`config.mk`:
```
export PLATFORM = asap7
export DESIGN_NAME = ram16_seq_ctrl
export DESIGN_NICKNAME = d
export VERILOG_FILES = /design/src/rtl/gnuradar_seq_pkg.sv /design/src/rtl/ram16.sv /design/src/rtl/ram16_seq_ctrl.sv
export SDC_FILE = /design/constraint.sdc
export NUM_CORES = 1
export LEC_CHECK = 0
export ABC_AREA = 1
export BUFFER_PORTS_ARGS = -buffer_cell BUFx3_ASAP7_75t_R
export CELL_PAD_IN_SITES_DETAIL_PLACEMENT = 0
export CELL_PAD_IN_SITES_GLOBAL_PLACEMENT = 1
export CORE_UTILIZATION = 35
export CORNER = WC
export DETAILED_ROUTE_END_ITERATION = 12
export PLACE_DENSITY_LB_ADDON = 0.1
export SETUP_SLACK_MARGIN = 15.0
export SLEW_MARGIN = 10
export SYNTH_ARGS = -nofsm -noshare
export SYNTH_HDL_FRONTEND = slang
export SYNTH_HIERARCHICAL = 1
export SYNTH_MINIMUM_KEEP_SIZE = 0
export SYNTH_SLANG_ARGS = --single-unit
```
`constraint.sdc`:
```
# times in ps, capacitances in fF
create_clock -name clock -period 810 [get_ports clock]
set_input_delay 81 -clock clock [delete_from_list [all_inputs] [get_ports clock]]
set_output_delay 81 -clock clock [all_outputs]
set_load 1 [all_outputs]
```
`src/rtl/gnuradar_seq_pkg.sv`:
```
// gnuradar_seq_pkg: shared state encoding and default sizes for the pulse-table sequencer
package gnuradar_seq_pkg;
  localparam int DEPTH_DEF  = 10;
  localparam int ADDR_W_DEF = 4;
  localparam int DATA_W_DEF = 16;
  typedef enum logic [1:0] {IDLE, FETCH, RUN} state_t;
endpackage

```
`src/rtl/ram16.sv`:
```
// ram16: 16-entry pulse table, synchronous write port and registered read port
module ram16 #(
  parameter int ADDR_W = 4,
  parameter int DATA_W = 16
) (
  input  logic              clock,
  input  logic              we,
  input  logic [ADDR_W-1:0] wr_addr,
  input  logic [DATA_W-1:0] wr_data,
  input  logic [ADDR_W-1:0] rd_addr,
  output logic [DATA_W-1:0] rd_data
);
  logic [DATA_W-1:0] mem [2**ADDR_W];
  always_ff @(posedge clock) begin
    if (we) mem[wr_addr] <= wr_data;
    rd_data <= mem[rd_addr];
  end
endmodule

```
`src/rtl/ram16_seq_ctrl.sv`:
```
// ram16_seq_ctrl: plays the pulse table back on trigger and holds off host writes during playback
module ram16_seq_ctrl import gnuradar_seq_pkg::*; #(
  parameter int DEPTH  = DEPTH_DEF,
  parameter int ADDR_W = ADDR_W_DEF,
  parameter int DATA_W = DATA_W_DEF
) (
  input  logic              clock,
  input  logic              reset,
  input  logic              host_wr,
  input  logic [ADDR_W-1:0] host_addr,
  input  logic [DATA_W-1:0] host_data,
  output logic              host_ack,
  output logic              host_busy,
  output logic              host_err,
  input  logic [ADDR_W-1:0] cfg_num,
  input  logic              seq_trig,
  input  logic              seq_abort,
  output logic              seq_active,
  output logic [ADDR_W-1:0] seq_index,
  output logic [DATA_W-1:0] seq_dwell,
  output logic              seq_step,
  output logic              seq_done,
  output logic              seq_err
);
  state_t state_q, state_d;
  logic pend_q, pend_d, first_q, first_d, done_q, done_d, serr_q, serr_d, herr_q, herr_d;
  logic [ADDR_W-1:0] num_q, num_d, idx_q, idx_d;
  logic [DATA_W-1:0] cnt_q, cnt_d, dwell_q, dwell_d;
  logic w_v_q, w_v_d;
  logic [ADDR_W-1:0] w_a_q, w_a_d;
  logic [DATA_W-1:0] w_dat_q, w_dat_d;
  logic idle, we, cfg_ok, trig_ok, wr_ok, last;
  logic [ADDR_W-1:0] rd_addr;
  logic [DATA_W-1:0] rd_data, rem;

  ram16 #(.ADDR_W(ADDR_W), .DATA_W(DATA_W)) u_ram (
    .clock(clock), .we(we), .wr_addr(w_a_q), .wr_data(w_dat_q),
    .rd_addr(rd_addr), .rd_data(rd_data)
  );

  // One write register serves both the IDLE commit pipeline and the playback hold
  assign idle      = state_q == IDLE;
  assign we        = w_v_q && idle;
  assign host_busy = w_v_q && !idle;
  assign host_ack  = we;
  assign host_err  = herr_q;
  assign cfg_ok    = cfg_num != '0 && int'(cfg_num) <= DEPTH;
  assign trig_ok   = idle && !pend_q && seq_trig && cfg_ok;
  assign wr_ok     = host_wr && !host_busy && int'(host_addr) < DEPTH;
  assign rd_addr   = (state_q == FETCH) ? '0 : idx_q + 1'b1;
  assign rem       = first_q ? ((rd_data == '0) ? '0 : rd_data - 1'b1) : cnt_q;
  assign last      = idx_q == num_q - 1'b1;
  assign seq_active = !idle;
  assign seq_index  = idx_q;
  assign seq_step   = state_q == RUN && first_q;
  assign seq_dwell  = seq_step ? rd_data : dwell_q;
  assign seq_done   = done_q;
  assign seq_err    = serr_q;

  always_comb begin
    state_d = state_q;
    pend_d  = pend_q;
    num_d   = num_q;
    idx_d   = idx_q;
    cnt_d   = cnt_q;
    dwell_d = dwell_q;
    first_d = 1'b0;
    done_d  = 1'b0;
    serr_d  = idle && !pend_q && seq_trig && !cfg_ok;
    herr_d  = host_wr && !wr_ok;
    w_v_d   = wr_ok || (w_v_q && !we);
    w_a_d   = wr_ok ? host_addr : w_a_q;
    w_dat_d = wr_ok ? host_data : w_dat_q;
    case (state_q)
      IDLE: begin
        if (pend_q) begin
          state_d = FETCH;
          pend_d  = 1'b0;
        end else if (trig_ok) begin
          num_d   = cfg_num;
          pend_d  = we;
          state_d = we ? IDLE : FETCH;
        end
      end
      FETCH: begin
        idx_d   = '0;
        first_d = !seq_abort;
        state_d = seq_abort ? IDLE : RUN;
      end
      RUN: begin
        if (first_q) dwell_d = rd_data;
        if (seq_abort) state_d = IDLE;
        else if (rem != '0) cnt_d = rem - 1'b1;
        else if (last) begin
          state_d = IDLE;
          done_d  = 1'b1;
        end else begin
          idx_d   = idx_q + 1'b1;
          first_d = 1'b1;
        end
      end
      default: state_d = IDLE;
    endcase
  end

  always_ff @(posedge clock or posedge reset) begin
    if (reset) begin
      state_q <= IDLE;
      pend_q  <= 1'b0;
      first_q <= 1'b0;
      done_q  <= 1'b0;
      serr_q  <= 1'b0;
      herr_q  <= 1'b0;
      num_q   <= '0;
      idx_q   <= '0;
      cnt_q   <= '0;
      dwell_q <= '0;
      w_v_q   <= 1'b0;
      w_a_q   <= '0;
      w_dat_q <= '0;
    end else begin
      state_q <= state_d;
      pend_q  <= pend_d;
      first_q <= first_d;
      done_q  <= done_d;
      serr_q  <= serr_d;
      herr_q  <= herr_d;
      num_q   <= num_d;
      idx_q   <= idx_d;
      cnt_q   <= cnt_d;
      dwell_q <= dwell_d;
      w_v_q   <= w_v_d;
      w_a_q   <= w_a_d;
      w_dat_q <= w_dat_d;
    end
  end
endmodule

```
==> qor.csv, run 1 <==
metric,value,unit
status,finished clean,
HP Class,in2reg,
max-cap violations,0,
share of post-route cells with drive strength above 1,20.0,%
Syn Area/Cell,0.137,µm²
VDD IR-drop max,0.00243,V
I/O Buffers,55,
largest family of logic cells by synthesized area,compound AO/OA/AOI/OAI gates,
CP arrival,841,ps
row cnt,101,
M4 wire len,176,µm
Vias,15942,
H-tree depth,1,
Initial Util,35.2,%
CTS Buf Count,23,
post-synthesis simple-gate area fraction,24.0,%
hold slack,10.1,ps
Leak,3.01,µW
vias per cell,6.99,
fin crit share,91.3,%
Critical R2R Launch,u_ram/rd_data[4],
DRT M2 WL,2630,µm
Post-DRT Antenna Nets,0,
Cell variety after synth,39,
Die X,29.4,µm
Area growth syn-to-layout,6.18,%
drt initial violations,192,
Clock Sinks,340,
sequential cell area,105,µm²
Ports,56,
WP data required,912,ps
pin count of the biggest net entering global routing,60,
Rel. slew slack,16.2,%
Max Fanout on Critical Path,23,
gpl congestion,0.532,
Total Routing Usage GR,8.10,%
post-synthesis xor/xnor area fraction,0.979,%
most frequent cells in the layout,"NAND2x1 (382), OAI21x1 (285), DFFHQNx1 (272)",
total gr overflow,0,
post-synthesis adder-cell area fraction,0,%
vias in the first global route,14747,
setup TNS,0,ps
core area,745,µm²
"Clk pin slew, worst setup/hold paths",22,ps
critical path startpoint,u_ram/rd_data[4],
Setup crit end kind,flop,
Ant. Diodes,0,
"commonest non-fill, non-tap cell in the layout",NAND2x1,
post-detail-place hpwl,3720,µm
Worst setup SP type,flop,
Hold Path Origin,seq_abort,
DRC,0,
Clock Skew,18.4,ps
Multi-input gate area,136,µm²
global-route wire length before repair,8680,µm
Final Slew Violations,0,
RSZ-0062 raised after global routing,false,
maximum clock rate,1.35,GHz
Ys Warns,33,
CTS root buffer,BUFx8,
post-synthesis compound-gate area fraction,26.8,%
chip height,29.4,µm
fillers,3689,
first drt pass iteration count,4,
DRT Wirelength,5780,µm
PD cells,7410,nW/µm²
CTS tree,built,
Tightest Pin Transition,268,ps
post-DR wirelength/cell,2.54,µm
"Min Clock Period, post-route",740,ps
clock latency on the worst-skew pair,141,ps
count of final hold-check violations,0,
CTS max path bufs,3,
number of synthesized register bits,340,
CP Class,reg2reg,
M3 wire length,2870,µm
register area share after synthesis,40.1,%
nets,2039,
Final setup viols,0,
Gate Count Post-Synth,1917,
die area,863,µm²
synthesized area,262,µm²
==> cells in the mapped netlist, drive strengths merged <==
master	n	area share (%)
TIEHI	1	0.017
OR3	9	0.30
OA22	1	0.056
INV	102	1.8
XNOR2	6	0.37
DFFASRHQN	68	9.8
AND2	71	2.5
AOI22	1	0.056
XOR2	10	0.61
NAND3	1	0.061
BUF	151	6.4
OA21	70	2.7
AND4	3	0.12
AOI21	192	8.5
OR4	2	0.083
NOR3	3	0.18
OR2	1	0.033
AO22	1	0.050
NAND2	405	14
OAI21	285	13
DFFHQN	272	30
NOR2	174	6.2
AO21	76	2.5
AND3	10	0.38
AOI211	1	0.067
OAI22	1	0.056
==> state kept, by name, summed over array words and instances (netlist names), 2 cells and up <==
signal	cells
seq_index	4
w_a_q	4
num_q	4
w_dat_q	16
state_q	2
u_ram/mem	256
dwell_q	16
u_ram/rd_data	16
cnt_q	16
==> final cells by class <==
cell class / count / area share (%)
inverters: 102 / 1.69
repair buffers: 152 / 4.59
clock buffers: 35 / 3.11
tie cells: 68 / 1.07
multi-input cells: 1323 / 48.7
well taps: 253 / 2.65
flip-flops and latches: 340 / 37.7
clock inverters: 7 / 0.445
==> power breakdown <==
group / switching (µW) / internal, µW / leakage (µW) / total, µW
logic: 503 / 365 / 1.79 / 869
registers: 141 / 720 / 1.02 / 862
clock network: 153 / 179 / 0.200 / 332
total: 797 / 1260 / 3.01 / 2060
==> worst max-delay path, cell delays in order (launching register included) <==
cell      delay (ps)
DFFHQNx1          74
INVx1             57
NOR2x2            44
NAND2x1           37
NOR2x2            30
AOI21x1           84
AOI21x1           44
NAND2x1           44
NOR2x2            36
NAND2x2           49
NOR2x2            45
AOI21x1           28
BUFx5             66
OAI21x1           34
OAI21x1           17
==> path summary, 6_finish.rpt <==
kind	cells after the start	to	slack, ps
max	14	cnt_q[8]	70
max in group asynchronous	5	dwell_q[6]	581
min reg2reg	1	u_ram/mem[10][1]	76
max reg2reg	14	cnt_q[8]	70
min	4	state_q[1]	10
min in group asynchronous	4	w_dat_q[11]	31
==> per-stage QoR <==
step | setup WS (ps) | instance area (µm²) | cells | utilization (%) | power, µW
4_1_cts | 32.1 | 278 | 2280 | 37.4 | 2080
3_5_place_dp | 67.7 | 264 | 2180 | 35.5 | 1750
5_1_grt | 23.2 | 278 | 2280 | 37.4 | 2150
3_3_place_gp | 80.6 | 264 | 2180 | 35.5 | 1750
2_1_floorplan | 188 | 265 | 1984 | - | 1660
6_report | 70.1 | 278 | 2280 | 37.4 | 2060
==> layer usage <==
layer / share of wire (%) / global-route usage [%]
M2: 45 / 20.3
M4: 3.0 / 0.901
M6: 0 / 0
M7: 0 / 0
M3: 50 / 16.9
M5: 1.9 / 1.07
==> cells by family (layout without fill, tap and decap cells) <==
kind of cell / after synthesis / count (layout)
other: 1 / 68
and+or+nand+nor: 679 / 679
xor gates and xnor gates: 16 / 16
buffers and inverters: 253 / 296
DFF: 340 / 340
AOI/OAI and AO/OA: 628 / 628
==> timing repair <==
action,in CTS,in global routing
hold buffers,58,0
setup buffers,0,0
resized for setup,0,1
endpoints found under the setup margin,0,6
hold endpoints to repair,66,0
No activity file was read; power rests on OpenSTA's default activity.
==> run 2: changes to the inputs <==
ABC_AREA = default   (was 1)
SLEW_MARGIN = 20   (was 10)
==> qor.csv, run 2 <==
metric,value,unit
status,finished clean,
Worst setup SP type,flop,
CTS tree,built,
max-cap violations,0,
Net Sw Power,563,µW
post_cts resized,0,
DRC,0,
Cell variety after synth,42,
post-DR wirelength/cell,2.56,µm
Tightest Pin Transition,223,ps
Max Fanout on Critical Path,12,
CTS Buf Count,22,
share of the synthesized area in the top cell type,33.1,%
Final setup viols,0,
"commonest non-fill, non-tap cell in the layout",NAND2x1,
crit-path cells,INVx1 -> OR4x1 -> BUFx2 -> OR3x1 -> OAI21x1 -> OA211x2 -> AND4x1 -> AO31x2 -> BUFx2 -> OA21x2,
Clock Skew,13.8,ps
clock latency on the worst-skew pair,134,ps
"Min Clock Period, post-route",718,ps
most frequent cells in the layout,"NAND2x1 (348), DFFHQNx1 (272), OA21x2 (222)",
pin count of the biggest net entering global routing,68,
fin cells,2158,
chip height,28.2,µm
global-route wire length before repair,8150,µm
share of post-route cells with drive strength above 1,34.5,%
fillers,3306,
CTS root buffer,BUFx8,
Buf/Inv on CP,3,
most instantiated library cell after synthesis,NAND2x1,
sequential cell area,105,µm²
hold_buf cts,43,
CP max-delay cell,AND4x1,
I/O Buffers,55,
Die X,28.2,µm
Ant. Diodes,0,
Clock Sinks,340,
count of final hold-check violations,0,
core area,677,µm²
placed insts,2072,
max reg flops,256,
synthesized area,240,µm²
Area growth syn-to-layout,7.69,%
Initial Util,35.4,%
Total Routing Usage GR,8.20,%
Ys Warns,33,
vias per cell,7.21,
HP Class,in2reg,
"Clk pin slew, worst setup/hold paths",23,ps
Multi-input gate area,112,µm²
Synth area leader,DFFHQNx1,
register area share after synthesis,43.9,%
nets,1930,
cell mode on critical path,BUFx2,
CP arrival,818,ps
vias in the first global route,13737,
CP top delay family,simple AND/OR/NAND/NOR gates,
H-tree depth,1,
combinational power share,38.5,%
post-detail-place hpwl,3520,µm
Gate Count Post-Synth,1802,
post-CTS setup buffers,0,
setup TNS,0,ps
die area,793,µm²
Rel. slew slack,30.5,%
DRT Wirelength,5530,µm
async set or reset register ratio after synthesis,20.0,%
Largest Register,u_ram/mem,
Vias,15566,
Sw Ratio,30.8,%
Final Slew Violations,0,
CP Class,reg2reg,
first drt pass iteration count,5,
total gr overflow,0,
WP data required,909,ps
Int Power,1260,µW
Sequential Power Share,44.1,%
fin crit share,88.7,%
VDD IR-drop max,0.00263,V
CP peak stage delay,88,ps
CTS max path bufs,3,
row cnt,96,
Most used DFF post-synth,DFFHQNx1,
PD cells,7100,nW/µm²
RSZ-0062 raised after global routing,false,
Post-DRT Antenna Nets,0,
Leak,2.91,µW
number of synthesized register bits,340,
gpl congestion,0.566,
ranking of synthesized cells by area,"DFFHQNx1 (33%), NAND2x1 (13%), DFFASRHQNx1 (11%)",
Setup crit end kind,flop,
drt initial violations,348,
Clock power frac,17.4,%
Syn Area/Cell,0.133,µm²
commonest cells in the netlist,"NAND2x1 (348), DFFHQNx1 (272), OA21x2 (222), INVx1 (200), OA211x2 (130)",
Ports,56,
hold slack,9.80,ps
maximum clock rate,1.39,GHz
run 2: layout make-up:
type / instances / area share (%)
Clock buffer: 34 / 3.27
Clock inverter: 6 / 0.316
Inverter: 200 / 3.41
Multi-Input combinational cell: 1122 / 43.6
Sequential cell: 340 / 40.7
Tap cell: 241 / 2.72
Tie cell: 68 / 1.15
Timing Repair Buffer: 147 / 4.81
run 2: metrics by stage:
stage               cell area, µm²  power, µW  util [%]  setup WS [ps]
finish                         258       1830      38.1           91.5
global route                   258       1900      38.1           56.2
CTS                            258       1840      38.1           80.3
detailed placement             245       1520      36.2           88.3
global placement               245       1530      36.2           95.7
floorplan                      243       1430         -            208
run 2: metal layers:
metal  vias up  global-route usage, %  wire length [µm]
M7           -                      0                 0
M6           0                      0                 0
M5           0                   1.06               110
M4          95                   1.43               250
M3         490                   17.1              2720
M2        8888                   20.1              2440
M1        6093                      -                 -
run 2: power groups by stage:
stage	Combinational (µW)	Sequential [µW]	Clock, µW
2_1_floorplan	622	807	0
3_3_place_gp	703	822	0
3_5_place_dp	703	821	0
4_1_cts	709	810	324
5_1_grt	746	819	336
6_report	705	808	318
run 2: path summary, 6_finish.rpt:
kind | startpoint | endpoint | slack [ps] | cells past startpoint
min | cfg_num[2] | num_q[2] | 10 | 3
min reg2reg | cnt_q[14] | cnt_q[14] | 88 | 1
max reg2reg | u_ram/rd_data[0] | cnt_q[12] | 92 | 10
max | u_ram/rd_data[0] | cnt_q[12] | 92 | 10
max in group asynchronous | reset | seq_err | 589 | 4
min in group asynchronous | reset | w_dat_q[12] | 15 | 3
run 2: kinds of logic (layout without fill, tap and decap cells):
logic type | after synthesis | in the layout | synth area share, %
and+or+nand+nor | 566 | 566 | 21.5
AOI/OAI and AO/OA | 532 | 532 | 23.8
DFF | 340 | 340 | 43.9
buffers and inverters | 339 | 387 | 9.18
xor gates and xnor gates | 24 | 24 | 1.61
other | 1 | 68 | 0.0183
run 2: tightest hold or removal path, delay by kind of cell:
kind	cells	cell delay, ps
buf+inv	2	49
compound gates	1	35
==> run 3: changes to the inputs <==
PLACE_DENSITY = 0.61   (was default)
PLACE_DENSITY_LB_ADDON = default   (was 0.1)
REMOVE_ABC_BUFFERS = 1   (was default)
clock period = 595 ps   (was 810 ps; I/O delays follow)
==> qor.csv, run 3 (synthesis gave the netlist of run 2 again) <==
metric,value,unit
status,finished clean,
vias in the first global route,13937,
first drt pass iteration count,4,
chip height,28.2,µm
Die X,28.2,µm
post-place setup slack,-0.825,ps
Critical R2R Launch,u_ram/rd_data[2],
fillers,3331,
I/O Buffers,55,
Total Routing Usage GR,7.61,%
placed cell area,249,µm²
DRC,0,
Ports,56,
global-route wire length before repair,7720,µm
Worst R2R End,cnt_q[1],
Clock power frac,16.8,%
VDD IR-drop max,0.00323,V
R2R setup slack,24,ps
CP arrival,694,ps
H-tree depth,1,
Hold Path Origin,seq_abort,
row cnt,96,
RSZ-0062 raised after global routing,true,
WP data required,718,ps
gpl congestion,0.557,
CP Class,reg2reg,
Initial Util,35.4,%
maximum clock rate,1.75,GHz
total gr overflow,0,
Rel. slew slack,37.1,%
die area,793,µm²
Leak,3.06,µW
count of final hold-check violations,0,
Ant. Diodes,0,
Vias,15674,
"Clk pin slew, worst setup/hold paths",23,ps
DRT Wirelength,5130,µm
combinational power share,39.3,%
"Design Area, Final",265,µm²
Final setup viols,0,
Largest Register,u_ram/mem,
Hold EP,seq_done,
worst r2r path cells,11,
fin crit share,96.0,%
max-cap violations,0,
Final Slew Violations,0,
share of post-route cells with drive strength above 1,37.1,%
post-DR wirelength/cell,2.30,µm
clock latency on the worst-skew pair,137,ps
Area growth syn-to-layout,10.4,%
drt initial violations,306,
nets,2002,
Tightest Pin Transition,201,ps
Sw Ratio,30.3,%
Clock Skew,17.7,ps
most frequent cells in the layout,"NAND2x1 (347), DFFHQNx1 (272), OA21x2 (222)",
Sequential Power Share,43.9,%
PD cells,9440,nW/µm²
HP Class,in2reg,
fin cells,2230,
post-detail-place hpwl,3090,µm
post-route setup slack,23.9,ps
Post-DRT Antenna Nets,0,
pin count of the biggest net entering global routing,65,
setup TNS,0,ps
Worst setup SP type,flop,
core area,677,µm²
Net Sw Power,758,µW
Setup crit end kind,flop,
WHS Path Cells,4,
CTS root buffer,BUFx8,
max reg flops,256,
placed insts,2106,
CTS tree,built,
hold slack,6.94,ps
Max Fanout on Critical Path,7,
Clock Sinks,340,
Int Power,1740,µW
CTS Buf Count,22,
"Min Clock Period, post-route",571,ps
CTS max path bufs,3,
vias per cell,7.03,
"commonest non-fill, non-tap cell in the layout",NAND2x1,
[run 3: cell types whose count changed in the layout (fill, tap and decap cells not counted), moves of 2 or more]
| cell | change |
|---|---|
| BUFx2 | +39 |
| BUFx3 | +12 |
| BUFx4f | +3 |
| BUFx5 | +9 |
| BUFx6f | +9 |
| BUFx8 | -2 |
| INVx3 | +4 |
| INVx4 | -2 |
[run 3: worst max path at each step]
| stage | start | end | slack (ps) | cells after the start |
|---|---|---|---|---|
| 2_1_floorplan | seq_index[0] | u_ram/rd_data[0] | -519 | 6 |
| 3_3_place_gp | u_ram/rd_data[3] | cnt_q[1] | 5 | 11 |
| 3_5_place_dp | u_ram/rd_data[2] | cnt_q[1] | -0.8 | 11 |
| 4_1_cts | u_ram/rd_data[3] | cnt_q[1] | 14 | 11 |
| 5_1_grt | u_ram/rd_data[2] | cnt_q[1] | 7 | 11 |
| 6_report | u_ram/rd_data[2] | cnt_q[1] | 24 | 11 |
[run 3: final cells by class]
cell class / count / area [µm²] / area share, %
Clock buffer: 32 / 8.06 / 3.05
Sequential cell: 340 / 105 / 39.7
Multi-Input combinational cell: 1122 / 113 / 42.6
Timing Repair Buffer: 219 / 18.9 / 7.15
Tap cell: 241 / 7.03 / 2.66
Inverter: 200 / 8.81 / 3.33
Tie cell: 68 / 2.97 / 1.12
Clock inverter: 8 / 0.948 / 0.358
[run 3: power by group through the flow]
stage	Clock [µW]	Combinational, µW	Sequential, µW
floorplan	0	815	1100
global placement	0	958	1110
detailed placement	0	961	1110
CTS	429	979	1100
global route	447	1040	1110
finish	420	982	1100
[run 3: critical path, cell delays in order, from the launching register on]
cell and delay (ps):
DFFHQNx1 74, INVx1 17, OR4x1 85, BUFx3 45
XOR2x2 50, AND2x2 28, AO32x1 35, AND4x2 72
AO31x2 60, BUFx6f 38, NOR2x1 14, OR3x1 42
[run 3: stage by stage]
step	util, %	power, µW
4_1_cts	38.8	2510
5_1_grt	39.1	2590
3_5_place_dp	36.7	2070
6_report	39.1	2500
3_3_place_gp	36.7	2070
2_1_floorplan	-	1910
[run 3: per-layer routing]
layer | routed length, µm | global-route usage (%) | share of wire, %
M2 | 2330 | 19.4 | 45
M3 | 2490 | 15.5 | 48
M4 | 234 | 1.14 | 4.6
M5 | 81 | 0.849 | 1.6
M6 | 0 | 0 | 0
M7 | 0 | 0 | 0
[run 3: timing repair]
action                     in CTS  in global routing
setup buffers                   3                  7
pin swaps                       4                 15
gates cloned                    0                  3
setup endpoints to repair      29                 22
resized for setup               6                 11
hold endpoints to repair       69                  5
hold buffers                   66                  5
